This design was run with a modified .lib file in place of the original IHP SG13G2 PDK's. Gate delays, capacitances and power were changed (see the excerpt below), so these are not the results of the original IHP SG13G2. The PDK's .lef, .gds and wire RC files are unchanged.

===== src/rtl/video_timing_pkg.sv =====
// Shared types and constants for the raster timing generator.
package video_timing_pkg;

  localparam int unsigned CW_DEFAULT   = 12;
  localparam int unsigned DE_DELAY_MIN = 1;
  localparam int unsigned DE_DELAY_MAX = 8;

  typedef struct packed {
    logic [CW_DEFAULT-1:0] h_total;
    logic [CW_DEFAULT-1:0] h_sync;
    logic [CW_DEFAULT-1:0] h_start;
    logic [CW_DEFAULT-1:0] h_end;
    logic [CW_DEFAULT-1:0] v_total;
    logic [CW_DEFAULT-1:0] v_sync;
    logic [CW_DEFAULT-1:0] v_start;
    logic [CW_DEFAULT-1:0] v_end;
    logic                  hs_pol;
    logic                  vs_pol;
  } timing_cfg_t;

  // bit0 = cfg_ready, bit1 = running, so both pins come straight off the state flops
  typedef enum logic [1:0] {
    ST_IDLE = 2'b01,
    ST_RUN  = 2'b11,
    ST_PEND = 2'b10
  } cfg_state_t;

endpackage


===== src/rtl/timing_axis_counter.sv =====
// One raster axis: wrapping position counter plus sync/active/offset decode.
module timing_axis_counter #(
  parameter int unsigned CW = 12
) (
  input  logic          clk,
  input  logic          reset,
  input  logic [CW-1:0] total,
  input  logic [CW-1:0] sync,
  input  logic [CW-1:0] start,
  input  logic [CW-1:0] stop,
  input  logic          step,
  input  logic          load,
  output logic [CW-1:0] count,
  output logic          wrap,
  output logic          sync_act,
  output logic          act,
  output logic [CW-1:0] offset
);

  // >= rather than == so a total below the current count still wraps
  assign wrap     = (count >= total);
  assign sync_act = (count < sync);
  assign act      = (count >= start) && (count < stop);
  assign offset   = count - start;

  always_ff @(posedge clk or posedge reset) begin
    if (reset) begin
      count <= '0;
    end else if (load) begin
      count <= '0;
    end else if (step) begin
      count <= wrap ? '0 : count + CW'(1);
    end
  end

endmodule


===== src/rtl/video_timing_gen.sv =====
// Programmable raster timing generator with frame-boundary config updates.
module video_timing_gen
  import video_timing_pkg::*;
#(
  parameter int unsigned CW       = 12,
  parameter int unsigned DE_DELAY = 2
) (
  input  logic          clk,
  input  logic          reset,
  input  logic          cfg_valid,
  output logic          cfg_ready,
  input  logic [CW-1:0] cfg_h_total,
  input  logic [CW-1:0] cfg_h_sync,
  input  logic [CW-1:0] cfg_h_start,
  input  logic [CW-1:0] cfg_h_end,
  input  logic [CW-1:0] cfg_v_total,
  input  logic [CW-1:0] cfg_v_sync,
  input  logic [CW-1:0] cfg_v_start,
  input  logic [CW-1:0] cfg_v_end,
  input  logic          cfg_hs_pol,
  input  logic          cfg_vs_pol,
  output logic          running,
  output logic          hdmi_hs,
  output logic          hdmi_vs,
  output logic          hdmi_de,
  output logic [CW-1:0] pix_x,
  output logic [CW-1:0] pix_y,
  output logic          sof,
  output logic          eol
);

  if (DE_DELAY < DE_DELAY_MIN || DE_DELAY > DE_DELAY_MAX) begin : g_bad_delay
    $error("video_timing_gen: DE_DELAY out of range");
  end

  // Same layout as timing_cfg_t, sized by this instance's CW
  typedef struct packed {
    logic [CW-1:0] h_total;
    logic [CW-1:0] h_sync;
    logic [CW-1:0] h_start;
    logic [CW-1:0] h_end;
    logic [CW-1:0] v_total;
    logic [CW-1:0] v_sync;
    logic [CW-1:0] v_start;
    logic [CW-1:0] v_end;
    logic          hs_pol;
    logic          vs_pol;
  } cfg_t;

  typedef struct packed {
    logic          hs;
    logic          vs;
    logic          de;
    logic          sof;
    logic          eol;
    logic [CW-1:0] x;
    logic [CW-1:0] y;
  } pix_out_t;

  localparam pix_out_t OUT_IDLE = '{hs: 1'b1, vs: 1'b1, default: '0};

  cfg_state_t    state, state_nxt;
  cfg_t          cfg_in, active, shadow;
  logic          boundary;
  logic          h_wrap, v_wrap, h_sync_act, v_sync_act, h_act, v_act;
  logic [CW-1:0] h_count, v_count, h_off, v_off;
  pix_out_t      raw;
  pix_out_t      pipe [DE_DELAY];

  assign cfg_in = '{h_total: cfg_h_total, h_sync: cfg_h_sync,
                    h_start: cfg_h_start, h_end: cfg_h_end,
                    v_total: cfg_v_total, v_sync: cfg_v_sync,
                    v_start: cfg_v_start, v_end: cfg_v_end,
                    hs_pol: cfg_hs_pol, vs_pol: cfg_vs_pol};

  assign cfg_ready = state[0];
  assign running   = state[1];
  assign boundary  = running && h_wrap && v_wrap;

  always_ff @(posedge clk or posedge reset) begin
    if (reset) state <= ST_IDLE;
    else       state <= state_nxt;
  end

  always_comb begin
    state_nxt = state;
    unique case (state)
      ST_IDLE: if (cfg_valid) state_nxt = ST_RUN;
      ST_RUN:  if (cfg_valid) state_nxt = ST_PEND;
      ST_PEND: if (boundary)  state_nxt = ST_RUN;
      default: state_nxt = ST_IDLE;
    endcase
  end

  // A set accepted while running always waits in the shadow for the next boundary
  always_ff @(posedge clk or posedge reset) begin
    if (reset) begin
      active <= '0;
      shadow <= '0;
    end else begin
      if (state == ST_IDLE && cfg_valid)     active <= cfg_in;
      else if (state == ST_PEND && boundary) active <= shadow;
      if (state == ST_RUN && cfg_valid)      shadow <= cfg_in;
    end
  end

  timing_axis_counter #(.CW(CW)) u_h_axis (
    .clk      (clk),
    .reset    (reset),
    .total    (active.h_total),
    .sync     (active.h_sync),
    .start    (active.h_start),
    .stop     (active.h_end),
    .step     (running),
    .load     (state == ST_IDLE && cfg_valid),
    .count    (h_count),
    .wrap     (h_wrap),
    .sync_act (h_sync_act),
    .act      (h_act),
    .offset   (h_off)
  );

  timing_axis_counter #(.CW(CW)) u_v_axis (
    .clk      (clk),
    .reset    (reset),
    .total    (active.v_total),
    .sync     (active.v_sync),
    .start    (active.v_start),
    .stop     (active.v_end),
    .step     (running && h_wrap),
    .load     (state == ST_IDLE && cfg_valid),
    .count    (v_count),
    .wrap     (v_wrap),
    .sync_act (v_sync_act),
    .act      (v_act),
    .offset   (v_off)
  );

  always_comb begin
    raw = OUT_IDLE;
    if (running) begin
      raw.hs = h_sync_act ? active.hs_pol : ~active.hs_pol;
      raw.vs = v_sync_act ? active.vs_pol : ~active.vs_pol;
      raw.de = h_act && v_act;
      if (h_act && v_act) begin
        raw.x   = h_off;
        raw.y   = v_off;
        raw.sof = (h_count == active.h_start) && (v_count == active.v_start);
        raw.eol = (h_count == active.h_end - CW'(1));
      end
    end
  end

  always_ff @(posedge clk or posedge reset) begin
    if (reset) begin
      for (int unsigned i = 0; i < DE_DELAY; i++) pipe[i] <= OUT_IDLE;
    end else begin
      pipe[0] <= raw;
      for (int unsigned i = 1; i < DE_DELAY; i++) pipe[i] <= pipe[i-1];
    end
  end

  assign hdmi_hs = pipe[DE_DELAY-1].hs;
  assign hdmi_vs = pipe[DE_DELAY-1].vs;
  assign hdmi_de = pipe[DE_DELAY-1].de;
  assign sof     = pipe[DE_DELAY-1].sof;
  assign eol     = pipe[DE_DELAY-1].eol;
  assign pix_x   = pipe[DE_DELAY-1].x;
  assign pix_y   = pipe[DE_DELAY-1].y;

endmodule


===== config.mk =====
export PLATFORM = ihp-sg13g2
export DESIGN_NAME = video_timing_gen
export DESIGN_NICKNAME = d
export VERILOG_FILES = /design/src/rtl/video_timing_pkg.sv /design/src/rtl/timing_axis_counter.sv /design/src/rtl/video_timing_gen.sv
export SDC_FILE = /design/constraint.sdc
export NUM_CORES = 1
export LEC_CHECK = 0
export BUFFER_PORTS_ARGS = -buffer_cell sg13g2_buf_2
export CAP_MARGIN = 0
export CORE_MARGIN = 17
export CORE_UTILIZATION = 60
export CTS_CLUSTER_SIZE = 8
export DETAILED_ROUTE_END_ITERATION = 12
export LIB_FILES = /design/modified/sg13g2_stdcell_typ_1p20V_25C.lib
export PLACE_DENSITY_LB_ADDON = 0.3
export SYNTH_ARGS = -nofsm -noshare
export SYNTH_HDL_FRONTEND = slang
export SYNTH_SLANG_ARGS = --single-unit

===== constraint.sdc =====
create_clock -name clk -period 24.4 [get_ports clk]
set_clock_uncertainty 0.2 [all_clocks]
set_input_delay 7.32 -clock clk [delete_from_list [all_inputs] [get_ports clk]]
set_output_delay 7.32 -clock clk [all_outputs]
set_load 0.05 [all_outputs]

===== ihp-sg13g2_excerpts/config.mk =====
# From ihp-sg13g2/config.mk (excerpt)
# A value set with ?= is a default, which the design's own settings replace.
export DONT_USE_CELLS += \
sg13g2_lgcp_1 \
sg13g2_sighold \
sg13g2_slgcp_1 \
sg13g2_dfrbp_2
export IO_PLACER_V ?= Metal2
export IO_PLACER_H ?= Metal3
export CORE_MARGIN ?= 17.5
export PLACE_DENSITY ?= 0.65
export MIN_ROUTING_LAYER    ?= Metal2
export MAX_ROUTING_LAYER    ?= Metal5

===== ihp-sg13g2_excerpts/tech.lef =====
# From ihp-sg13g2/lef/sg13g2_tech.lef (excerpt)
LAYER Metal1
  TYPE ROUTING ;
  DIRECTION HORIZONTAL ;
  PITCH 0.42 ;
  WIDTH 0.16 ;
END Metal1
LAYER Metal2
  TYPE ROUTING ;
  DIRECTION VERTICAL ;
  PITCH 0.48 ;
  WIDTH 0.20 ;
END Metal2
LAYER Metal3
  TYPE ROUTING ;
  DIRECTION HORIZONTAL ;
  PITCH 0.42 ;
  WIDTH 0.20 ;
END Metal3
LAYER Metal4
  TYPE ROUTING ;
  DIRECTION VERTICAL ;
  PITCH 0.48 ;
  WIDTH 0.20 ;
END Metal4
LAYER Metal5
  TYPE ROUTING ;
  DIRECTION HORIZONTAL ;
  PITCH 0.42 ;
  WIDTH 0.20 ;
END Metal5
# From ihp-sg13g2/lef/sg13g2_stdcell.lef (excerpt)
SITE CoreSite
  CLASS CORE ;
  SIZE 0.48 BY 3.78 ;
END CoreSite

===== ihp-sg13g2_excerpts/setRC.tcl =====
# From ihp-sg13g2/setRC.tcl (excerpt)
# Resistance in kohm and capacitance in pF, per um of wire. Final timing uses extracted values instead.
set_layer_rc -layer Metal2 -resistance 2.53519E-03 -capacitance 1.69121E-04
set_layer_rc -layer Metal3 -resistance 1.54329E-03 -capacitance 1.82832E-04
set_layer_rc -layer Metal4 -resistance 6.31424E-04 -capacitance 1.66454E-04
set_layer_rc -layer Metal5 -resistance 6.84051E-04 -capacitance 8.57431E-05
set_wire_rc -signal -resistance 2.07259E-03 -capacitance 1.73072E-04
set_wire_rc -clock -resistance 2.48603E-03 -capacitance 1.44812E-04

===== ihp-sg13g2_excerpts/modified/cells.lib =====
/* modified .lib: these are not the original PDK's values */
/* Excerpt of the modified library that the flow read. It holds, for a selection of cell families,
   the type with the most instances after synthesis. It also covers part of the worst setup path
   after synthesis. Delay tables are given for some arcs of that path, cut to the rows and columns
   near its slews and loads. Where several tables fit an arc's edges, the slowest sets its delay;
   tables that set no delay on this path are left out. Further tables are examples, with their first
   few index points only. Other cells, attributes and tables are omitted. */
/* /design/modified/sg13g2_stdcell_typ_1p20V_25C.lib (modified) */
library (sg13g2_stdcell_typ_1p20V_25C) {
  delay_model : table_lookup;
  capacitive_load_unit (1,pf);
  leakage_power_unit : "1pW";
  time_unit : "1ns";
  voltage_unit : "1V";
  nom_voltage : 1.2;
  power_lut_template (POWER_7x7ds1) {
    variable_1 : input_transition_time;
    variable_2 : total_output_net_capacitance;
  }
  lu_table_template (TIMING_DELAY_7x7ds1) {
    variable_1 : input_net_transition;
    variable_2 : total_output_net_capacitance;
  }
  power_lut_template (passive_POWER_7x1ds1) {
    variable_1 : input_transition_time;
  }
  cell (sg13g2_a221oi_1) {
    area : 14.5152;
    cell_leakage_power : 121.549;
    pin (Y) {
      direction : "output";
      function : "!((A1*A2)+(B1*B2)+C1)";
      max_capacitance : 0.3;
      timing () {
        related_pin : "A1";
        timing_sense : negative_unate;
        timing_type : combinational;
        cell_rise (TIMING_DELAY_7x7ds1) {
          index_1 ("0.0186, 0.0966, 0.174");
          index_2 ("0.001, 0.0234");
          values ( \
            "0.145234, 0.417996", \
            "0.183786, 0.459408", \
            "0.210543, 0.490624" \
          );
        }
      }
      internal_power () {
        related_pin : "C1";
        rise_power (POWER_7x7ds1) {
          index_1 ("0.0186, 0.0966, 0.174");
          index_2 ("0.001, 0.0234");
          values ( \
            "0.00330084, 0.0035776", \
            "0.00317393, 0.00336593", \
            "0.00329315, 0.00337031" \
          );
        }
      }
    }
    pin (A1) {
      direction : "input";
      capacitance : 0.00355986;
    }
    pin (A2) {
      direction : "input";
      capacitance : 0.00360296;
    }
    pin (B1) {
      direction : "input";
      capacitance : 0.00350944;
    }
    pin (B2) {
      direction : "input";
      capacitance : 0.00362471;
    }
    pin (C1) {
      direction : "input";
      capacitance : 0.00342708;
    }
  }
  cell (sg13g2_and2_1) {
    area : 9.072;
    cell_leakage_power : 105.96;
    pin (X) {
      direction : "output";
      function : "(A*B)";
      max_capacitance : 0.3;
    }
    pin (A) {
      direction : "input";
      capacitance : 0.0030765;
    }
    pin (B) {
      direction : "input";
      capacitance : 0.00306871;
    }
  }
  cell (sg13g2_and4_1) {
    area : 14.5152;
    pin (X) {
      direction : "output";
      function : "(A*B*C*D)";
      max_capacitance : 0.3;
      timing () {
        related_pin : "D";
        timing_sense : positive_unate;
        timing_type : combinational;
        cell_rise (TIMING_DELAY_7x7ds1) {
          index_1 ("0.3294, 0.6408");
          index_2 ("0.001, 0.0234");
          values ( \
            "0.265845, 0.371099", \
            "0.322886, 0.434" \
          );
        }
      }
    }
    pin (A) {
      direction : "input";
      capacitance : 0.00286742;
    }
    pin (B) {
      direction : "input";
      capacitance : 0.00301991;
    }
    pin (C) {
      direction : "input";
      capacitance : 0.00301434;
    }
    pin (D) {
      direction : "input";
      capacitance : 0.00302397;
    }
  }
  cell (sg13g2_buf_1) {
    area : 7.2576;
    cell_leakage_power : 93.7694;
    pin (X) {
      direction : "output";
      function : "A";
      max_capacitance : 0.3;
      timing () {
        related_pin : "A";
        timing_sense : positive_unate;
        timing_type : combinational;
        cell_rise (TIMING_DELAY_7x7ds1) {
          index_1 ("0.0186, 0.0966, 0.174");
          index_2 ("0.001, 0.0234, 0.039");
          values ( \
            "0.0516889, 0.119928, 0.165247", \
            "0.0862933, 0.155197, 0.20059", \
            "0.10794, 0.17761, 0.222917" \
          );
        }
      }
    }
    pin (A) {
      direction : "input";
      capacitance : 0.00235393;
    }
  }
  cell (sg13g2_dfrbpq_1) {
    area : 48.9888;
    cell_leakage_power : 290.994;
    pin (Q) {
      direction : "output";
      function : "IQ";
      max_capacitance : 0.3;
      timing () {
        related_pin : "CLK";
        timing_sense : non_unate;
        timing_type : rising_edge;
        cell_rise (TIMING_DELAY_7x7ds1) {
          index_1 ("0.0186, 0.0966");
          index_2 ("0.001, 0.0234");
          values ( \
            "0.146933, 0.208263", \
            "0.18225, 0.24412" \
          );
        }
      }
    }
    pin (CLK) {
      direction : "input";
      capacitance : 0.00335131;
      internal_power () {
        rise_power (passive_POWER_7x1ds1) {
          index_1 ("0.0186, 0.0966");
          values ( \
            "0.00961072, 0.00927463" \
          );
        }
      }
    }
    pin (D) {
      direction : "input";
      capacitance : 0.00171774;
    }
    pin (RESET_B) {
      direction : "input";
      capacitance : 0.00615486;
    }
    ff (IQ,IQN) {
      clear : "RESET_B'";
      clocked_on : "CLK";
      next_state : "D";
    }
  }
  cell (sg13g2_inv_1) {
    area : 5.4432;
    cell_leakage_power : 42.2121;
    pin (Y) {
      direction : "output";
      function : "!(A)";
      max_capacitance : 0.3;
      timing () {
        related_pin : "A";
        timing_sense : negative_unate;
        timing_type : combinational;
        cell_rise (TIMING_DELAY_7x7ds1) {
          index_1 ("0.0186, 0.0966, 0.174");
          index_2 ("0.001, 0.0234, 0.039");
          values ( \
            "0.0257059, 0.106121, 0.160171", \
            "0.0497917, 0.159224, 0.215427", \
            "0.0618241, 0.201288, 0.264046" \
          );
        }
      }
    }
    pin (A) {
      direction : "input";
      capacitance : 0.00286745;
    }
  }
  cell (sg13g2_mux2_1) {
    area : 18.144;
    cell_leakage_power : 135.486;
    pin (X) {
      direction : "output";
      function : "(!S*A0)+(S*A1)";
      max_capacitance : 0.3;
      timing () {
        related_pin : "A0";
        timing_sense : positive_unate;
        timing_type : combinational;
        cell_rise (TIMING_DELAY_7x7ds1) {
          index_1 ("0.0186, 0.0966");
          index_2 ("0.001, 0.0234");
          values ( \
            "0.0629876, 0.119291", \
            "0.0913016, 0.14787" \
          );
        }
      }
      internal_power () {
        related_pin : "S";
        rise_power (POWER_7x7ds1) {
          index_1 ("0.0186, 0.0966");
          index_2 ("0.001, 0.0234, 0.039");
          values ( \
            "0.00753372, 0.00784962, 0.00787244", \
            "0.00745791, 0.00775779, 0.00780626" \
          );
        }
      }
    }
    pin (A0) {
      direction : "input";
      capacitance : 0.00308641;
    }
    pin (A1) {
      direction : "input";
      capacitance : 0.00320192;
    }
    pin (S) {
      direction : "input";
      capacitance : 0.00560584;
    }
  }
  cell (sg13g2_nand2_1) {
    area : 7.2576;
    cell_leakage_power : 60.1217;
    pin (Y) {
      direction : "output";
      function : "!(A*B)";
      max_capacitance : 0.3;
      timing () {
        related_pin : "B";
        timing_sense : negative_unate;
        timing_type : combinational;
        cell_fall (TIMING_DELAY_7x7ds1) {
          index_1 ("0.0186, 0.0966, 0.174");
          index_2 ("0.001, 0.0234");
          values ( \
            "0.04032, 0.147401", \
            "0.0686486, 0.189819", \
            "0.0850669, 0.225813" \
          );
        }
      }
    }
    pin (A) {
      direction : "input";
      capacitance : 0.00337654;
    }
    pin (B) {
      direction : "input";
      capacitance : 0.0034844;
    }
  }
  cell (sg13g2_nand3_1) {
    area : 9.072;
    pin (Y) {
      direction : "output";
      function : "!(A*B*C)";
      max_capacitance : 0.3;
      timing () {
        related_pin : "C";
        timing_sense : negative_unate;
        timing_type : combinational;
        cell_fall (TIMING_DELAY_7x7ds1) {
          index_1 ("0.0186, 0.0966");
          index_2 ("0.001, 0.0234");
          values ( \
            "0.0657238, 0.22139", \
            "0.0953268, 0.257327" \
          );
        }
      }
    }
    pin (A) {
      direction : "input";
      capacitance : 0.00336933;
    }
    pin (B) {
      direction : "input";
      capacitance : 0.0035211;
    }
    pin (C) {
      direction : "input";
      capacitance : 0.00348563;
    }
  }
  cell (sg13g2_nor2_1) {
    area : 7.2576;
    cell_leakage_power : 58.8757;
    pin (Y) {
      direction : "output";
      function : "!(A+B)";
      max_capacitance : 0.3;
      timing () {
        related_pin : "B";
        timing_sense : negative_unate;
        timing_type : combinational;
        cell_rise (TIMING_DELAY_7x7ds1) {
          index_1 ("0.0186, 0.0966, 0.174, 0.3294");
          index_2 ("0.001, 0.0234, 0.039");
          values ( \
            "0.0464312, 0.219928, 0.33795", \
            "0.076397, 0.266176, 0.384329", \
            "0.0925832, 0.309748, 0.429587", \
            "0.114673, 0.386274, 0.518503" \
          );
        }
        cell_fall (TIMING_DELAY_7x7ds1) {
          index_1 ("0.0186, 0.0966, 0.174, 0.3294");
          index_2 ("0.001, 0.0234");
          values ( \
            "0.0287397, 0.0966002", \
            "0.0565874, 0.156913", \
            "0.0714521, 0.201946", \
            "0.0902187, 0.269282" \
          );
        }
      }
    }
    pin (A) {
      direction : "input";
      capacitance : 0.00416573;
    }
    pin (B) {
      direction : "input";
      capacitance : 0.00399911;
    }
  }
  cell (sg13g2_nor4_1) {
    area : 10.8864;
    pin (Y) {
      direction : "output";
      function : "!(A+B+C+D)";
      max_capacitance : 0.3;
      timing () {
        related_pin : "C";
        timing_sense : negative_unate;
        timing_type : combinational;
        cell_rise (TIMING_DELAY_7x7ds1) {
          index_1 ("0.0966, 0.174, 0.3294");
          index_2 ("0.001, 0.0234");
          values ( \
            "0.159251, 0.511407", \
            "0.181497, 0.543477", \
            "0.213875, 0.608158" \
          );
        }
      }
    }
    pin (A) {
      direction : "input";
      capacitance : 0.00409185;
    }
    pin (B) {
      direction : "input";
      capacitance : 0.00411411;
    }
    pin (C) {
      direction : "input";
      capacitance : 0.00407209;
    }
    pin (D) {
      direction : "input";
      capacitance : 0.00388065;
    }
  }
  cell (sg13g2_o21ai_1) {
    area : 9.072;
    cell_leakage_power : 70.9184;
    pin (Y) {
      direction : "output";
      function : "!((A1+A2)*B1)";
      max_capacitance : 0.3;
      timing () {
        related_pin : "A1";
        timing_sense : negative_unate;
        timing_type : combinational;
        cell_rise (TIMING_DELAY_7x7ds1) {
          index_1 ("0.0186, 0.0966, 0.174");
          index_2 ("0.001, 0.0234, 0.039");
          values ( \
            "0.0594889, 0.199028, 0.294576", \
            "0.08486, 0.227868, 0.323668", \
            "0.101357, 0.252551, 0.348701" \
          );
        }
      }
    }
    pin (A1) {
      direction : "input";
      capacitance : 0.00455159;
    }
    pin (A2) {
      direction : "input";
      capacitance : 0.00450981;
    }
    pin (B1) {
      direction : "input";
      capacitance : 0.004333;
    }
  }
  cell (sg13g2_or3_1) {
    area : 12.7008;
    cell_leakage_power : 74.373;
    pin (X) {
      direction : "output";
      function : "(A+B+C)";
      max_capacitance : 0.3;
      timing () {
        related_pin : "A";
        timing_sense : positive_unate;
        timing_type : combinational;
        cell_rise (TIMING_DELAY_7x7ds1) {
          index_1 ("0.0186, 0.0966");
          index_2 ("0.001, 0.0234");
          values ( \
            "0.0509996, 0.104436", \
            "0.0832992, 0.137047" \
          );
        }
      }
    }
    pin (A) {
      direction : "input";
      capacitance : 0.0031909;
    }
    pin (B) {
      direction : "input";
      capacitance : 0.00310898;
    }
    pin (C) {
      direction : "input";
      capacitance : 0.00295579;
    }
  }
  cell (sg13g2_xnor2_1) {
    area : 14.5152;
    pin (Y) {
      direction : "output";
      function : "!(A^B)";
      max_capacitance : 0.3;
      timing () {
        related_pin : "B";
        timing_sense : positive_unate;
        timing_type : combinational;
        when : "A";
        cell_fall (TIMING_DELAY_7x7ds1) {
          index_1 ("0.0186, 0.0966, 0.174");
          index_2 ("0.001, 0.0234");
          values ( \
            "0.0762563, 0.172981", \
            "0.110195, 0.209478", \
            "0.132233, 0.232742" \
          );
        }
      }
    }
    pin (A) {
      direction : "input";
      capacitance : 0.00528448;
    }
    pin (B) {
      direction : "input";
      capacitance : 0.00478301;
    }
  }
  cell (sg13g2_xor2_1) {
    area : 14.5152;
    cell_leakage_power : 151.55;
    pin (X) {
      direction : "output";
      function : "(A^B)";
      max_capacitance : 0.3;
    }
    pin (A) {
      direction : "input";
      capacitance : 0.00540055;
    }
    pin (B) {
      direction : "input";
      capacitance : 0.00482747;
    }
  }
}

(results with the modified .lib)
# Cells and area after synthesis, for the excerpt's cell types
[synth_cells_by_type]
columns = ["cell_type", "n", "area_um2"]
rows = [
  ["dfrbpq_1", 280, 13716.9],
  ["inv_1", 222, 1208.4],
  ["nor2_1", 172, 1248.3],
  ["a221oi_1", 126, 1828.9],
  ["mux2_1", 100, 1814.4],
  ["buf_1", 84, 609.6],
  ["nand2_1", 64, 464.5],
  ["o21ai_1", 51, 462.7],
  ["xor2_1", 36, 522.5],
  ["nand3_1", 32, 290.3],
  ["xnor2_1", 28, 406.4],
  ["nor4_1", 12, 130.6],
  ["and2_1", 10, 90.7],
  ["and4_1", 4, 58.1],
  ["or3_1", 4, 50.8],
  ["types not in the excerpt (21)", 254, 2613.9],
  ["total", 1479, 25517.1],
]

# Cell delays on the worst setup path before layout
# OpenSTA, ideal clock, no wires.
[synth_path_start]
kind = "in2reg"
port_arrival_ns = 7.3200
[synth_arcs]
columns = ["cell_type", "pins", "edge_in_out", "input_slew_ns", "fanout", "load_cap_pF", "cell_delay_ns", "t_out_ns"]
rows = [
  ["nor2b_2", "B_N -> Y", "rise -> rise", 0.0000, 5, 0.0186, 0.1592, 7.4792],
  ["nor2_1", "B -> Y", "rise -> fall", 0.1272, 5, 0.0171, 0.1434, 7.6226],
  ["nor4_1", "C -> Y", "fall -> rise", 0.1418, 4, 0.0151, 0.3982, 8.0207],
  ["and4_1", "D -> X", "rise -> rise", 0.4113, 3, 0.0120, 0.3335, 8.3543],
  ["nand3_1", "C -> Y", "rise -> fall", 0.0942, 2, 0.0087, 0.1498, 8.5040],
  ["nor2_1", "B -> Y", "fall -> rise", 0.1370, 2, 0.0084, 0.1525, 8.6565],
  ["nand2_1", "B -> Y", "rise -> fall", 0.1378, 1, 0.0048, 0.0995, 8.7560],
  ["xnor2_1", "B -> Y", "fall -> fall", 0.0764, 1, 0.0039, 0.1142, 8.8702],
  ["nor2_1", "B -> Y", "fall -> rise", 0.0605, 1, 0.0017, 0.0683, 8.9385],
]
[synth_capture]
t_arrival_ns = 8.9385
required_ns = 24.0807
path_slack_ns = 15.1422

(results with the modified .lib)
==> out/qor.yml <==
detailedPlace.worstSlack_ps: 14570
cts.sink_count: 280
die-area_um2: 57700
number_of_search_and_repair_iterations_in_the_first_detailed_routing_pass: 4
globalplace.congestion: 0.514
synth.avg_cell_area_um2: 17.3
layout-area-overhead-vs-synth_pct: 13.8
placeableCoreArea_um2: 42000
power-per-cell-area_nw_per_um2: 55.1
vias_per_cell: 6.51
drv.max_cap_violation_count: 0
most_prevalent_standard_cell_on_the_critical_path: "sg13g2_buf_1"
crit_path_top_delay_cell: "sg13g2_buf_1"
taps: 0
rsz0062_at_grt: "no"
grt_overflow_total: 0
nNetsFinal: 1798
worst-endpoint-required_ps: 24350
cts_buffers: 44
multi_input_comb_area_um2: 9570
critPathTopFamily: "buffers and inverters"
maxClockFrequency_mhz: 105
ios: 132
cts.reportedPaths.clkPinSlew_ps: 30
syn-instance-count: 1479
critical_path_peak_fanout: 8
syn-cell-area_um2: 25500
initial_core_util: 0.607
dominantRegCellSynth: "sg13g2_dfrbpq_1"
cts.root.buffer_cell: "sg13g2_buf_8"
violations: "hold timing"
finalMaxSlewViolations: 0
routed_wirelength_normalized_by_instance_count_um: 28.5
yosys_warnings: 1
htree_levels: 3
p_seq_frac: 0.506
cts_tree: "done"
cts_resized: 0
power.switching_fraction: 0.307
hp-class: "flip-flop to flip-flop"
drtIter0Drc: 741
setup_total_negative_slack_ps: 0
worstPathArrival_ps: 9510
power_leakage_nw: 587
max_stage_delay_ps: 290
drc: 0
antenna_violating_nets_left: 0
start_kind: "input pin"
place.detailed.hpwl_um: 37500
buffer_ports.inserted: 131
final_critical_path_setup_slack_ps: 14830
diodes: 0
largest_net_degree_at_the_start_of_global_routing: 9
synth.ff_latch_count: 280
finalHoldViolCount: 2
syn-num-nets: 1580
timing.critical_path.to_type: "asynchronous set/reset pin"
postCtsSetupRepairBufs: 0
combinationalPowerShare: 0.263
wire_length_of_the_first_global_routing_pass_um: 76500
cp_cell_sequence: "buf_2, inv_1, buf_1, buf_1, buf_1, buf_1, buf_1, buf_1, buf_1, buf_1"
synth-seq-area-share: 0.538
register_area_um2: 13700
internal_power_mw: 1.11
grt_antenna_before_repair: 0
final.period_utilization: 0.392
power.clock.fraction: 0.232
max_slew.worst_pin.slew_ps: 545
final-setup-viol-count: 0
first_global_vias: 11524
die_height_um: 240
post-route-min-period_ps: 9570
routed_wl_um: 48500
vias: 11071
post_route_cells_drive_above_1_share: 0.110
final.hold.worst_slack_ps: -3.51
chipWidth_um: 240
max_fanout_violation_count: 0
insertion_delay_ps: 330
nFillCells: 1861
yosysUniqueCellTypes: 36
timing.setup.critical_path_class: "input pin to asynchronous set/reset pin"
grt_resource_usage_total: 0.111
critPathBufInv: 10
final_util: 0.691
placementRows: 54
ctsLongestPathBuffers: 3
worst_supply_voltage_drop_on_vdd_mv: 1.36
p_sw_uw: 491
status: "finished with violations"
slew-limit-headroom: 0.783
repair_timing:
action                     in CTS  in global routing
hold endpoints to repair       21                  0
hold buffers                   21                  0
setup endpoints to repair       0                  0
sequential cells by signal, summed over array words and instances, names as in the netlist, 2 cells and up:
signal          cells
active             98
pipe               29
pix_x              12
pix_y              12
shadow             98
state               2
u_h_axis.count     12
u_v_axis.count     12
cell type report:
| cell class | instances | area share |
|---|---|---|
| Multi-Input combinational cell | 859 | 0.329 |
| Clock buffer | 49 | 0.0698 |
| Inverter | 223 | 0.0418 |
| Timing Repair Buffer | 289 | 0.0869 |
| Sequential cell | 280 | 0.472 |
cells in the final DEF (no fill, tap or decap), types with 4 or more instances in the layout:
master,netlist,layout
sg13g2_nor4_1,12,12
sg13g2_a21oi_1,42,42
sg13g2_dlygate4sd3_1,0,21
sg13g2_buf_2,21,131
sg13g2_nor2b_1,28,28
sg13g2_and3_1,6,6
sg13g2_a22oi_1,16,16
sg13g2_and4_1,4,4
sg13g2_inv_1,222,222
sg13g2_nand3_1,32,32
sg13g2_a21o_1,9,9
sg13g2_dfrbpq_1,280,280
sg13g2_nand2_1,64,64
sg13g2_or3_1,4,4
sg13g2_buf_16,0,40
sg13g2_o21ai_1,51,51
sg13g2_and2_1,10,10
sg13g2_a221oi_1,126,126
sg13g2_nor3_1,45,45
sg13g2_nor2_1,172,172
sg13g2_nand4_1,15,15
sg13g2_nand3b_1,4,4
sg13g2_nand2b_1,42,42
sg13g2_xor2_1,36,36
sg13g2_buf_1,84,137
sg13g2_buf_8,5,9
sg13g2_xnor2_1,28,28
sg13g2_mux2_1,100,100
worst register-to-register path: cells and delay by family (launching register included):
family / cells / stage delay [ps]
flip-flops: 1 / 270
AO/OA/AOI/OAI: 4 / 1220
buffers and inverters: 3 / 600
AND/OR/NAND/NOR: 5 / 1270
metrics by stage:
step                      hold WS (ps)  instances  power, mW  instance area [um^2]
after floorplan                  -26.8       1479       1.13                 25500
after global placement           -26.3       1630       1.20                 26700
after detailed placement         -26.2       1630       1.22                 26700
after CTS                        0.915       1700       1.60                 29100
after global routing              2.62       1700       1.68                 29100
final                            -3.51       1700       1.60                 29100
Yosys cell counts, types with 36 or more instances:
| cell type | instances | area [um^2] |
|---|---|---|
| sg13g2_a221oi_1 | 126 | 1830 |
| sg13g2_mux2_1 | 100 | 1810 |
| sg13g2_o21ai_1 | 51 | 463 |
| sg13g2_nand2_1 | 64 | 464 |
| sg13g2_dfrbpq_1 | 280 | 13700 |
| sg13g2_inv_1 | 222 | 1210 |
| sg13g2_xor2_1 | 36 | 523 |
| sg13g2_nor2_1 | 172 | 1250 |
| sg13g2_nand2b_1 | 42 | 381 |
| sg13g2_buf_1 | 84 | 610 |
| sg13g2_a21oi_1 | 42 | 381 |
| sg13g2_nor3_1 | 45 | 408 |
power by group through the flow:
stage                     combinational, mW  sequential, mW  clock (mW)
final                                 0.421           0.810       0.371
after global routing                  0.465           0.824       0.389
after CTS                             0.416           0.810       0.374
after detailed placement              0.409           0.812           0
after global placement                0.396           0.809           0
after floorplan                       0.344           0.783           0
logic make-up after synthesis:
kind of cell	synth area share
multiplexers	0.0726
buffers and inverters	0.0876
AO/OA/AOI/OAI	0.117
XOR/XNOR	0.0364
AND/OR/NAND/NOR	0.149
flip-flops	0.538
path summary, 6_finish.rpt:
path                                                   to  slack (ps)  cells past startpoint                           from
setup / recovery                       pix_x[2]$_DFF_PP0_       14830                     10                          reset
hold / removal                         pix_y[6]$_DFF_PP0_          -4                      0             pipe[35]$_DFF_PP0_
setup reg to reg                   active[52]$_DFFE_PP0P_       20670                     12  u_v_axis.count[5]$_DFFE_PP0P_
hold reg to reg                        pix_y[6]$_DFF_PP0_          -4                      0             pipe[35]$_DFF_PP0_
max in group clk           u_h_axis.count[11]$_DFFE_PP0P_       14970                     10                      cfg_valid
min in group asynchronous           shadow[0]$_DFFE_PP0P_        7090                      2                          reset
per-layer routing:
| metal | track usage | vias to the layer above | wire, um |
|---|---|---|---|
| Metal5 | 0 | - | 4 |
| Metal1 | - | 5655 | - |
| Metal3 | 0.180 | 334 | 22200 |
| Metal4 | 0.00476 | 2 | 2330 |
| Metal2 | 0.269 | 5080 | 24000 |
(Power assumes the default switching activity.)
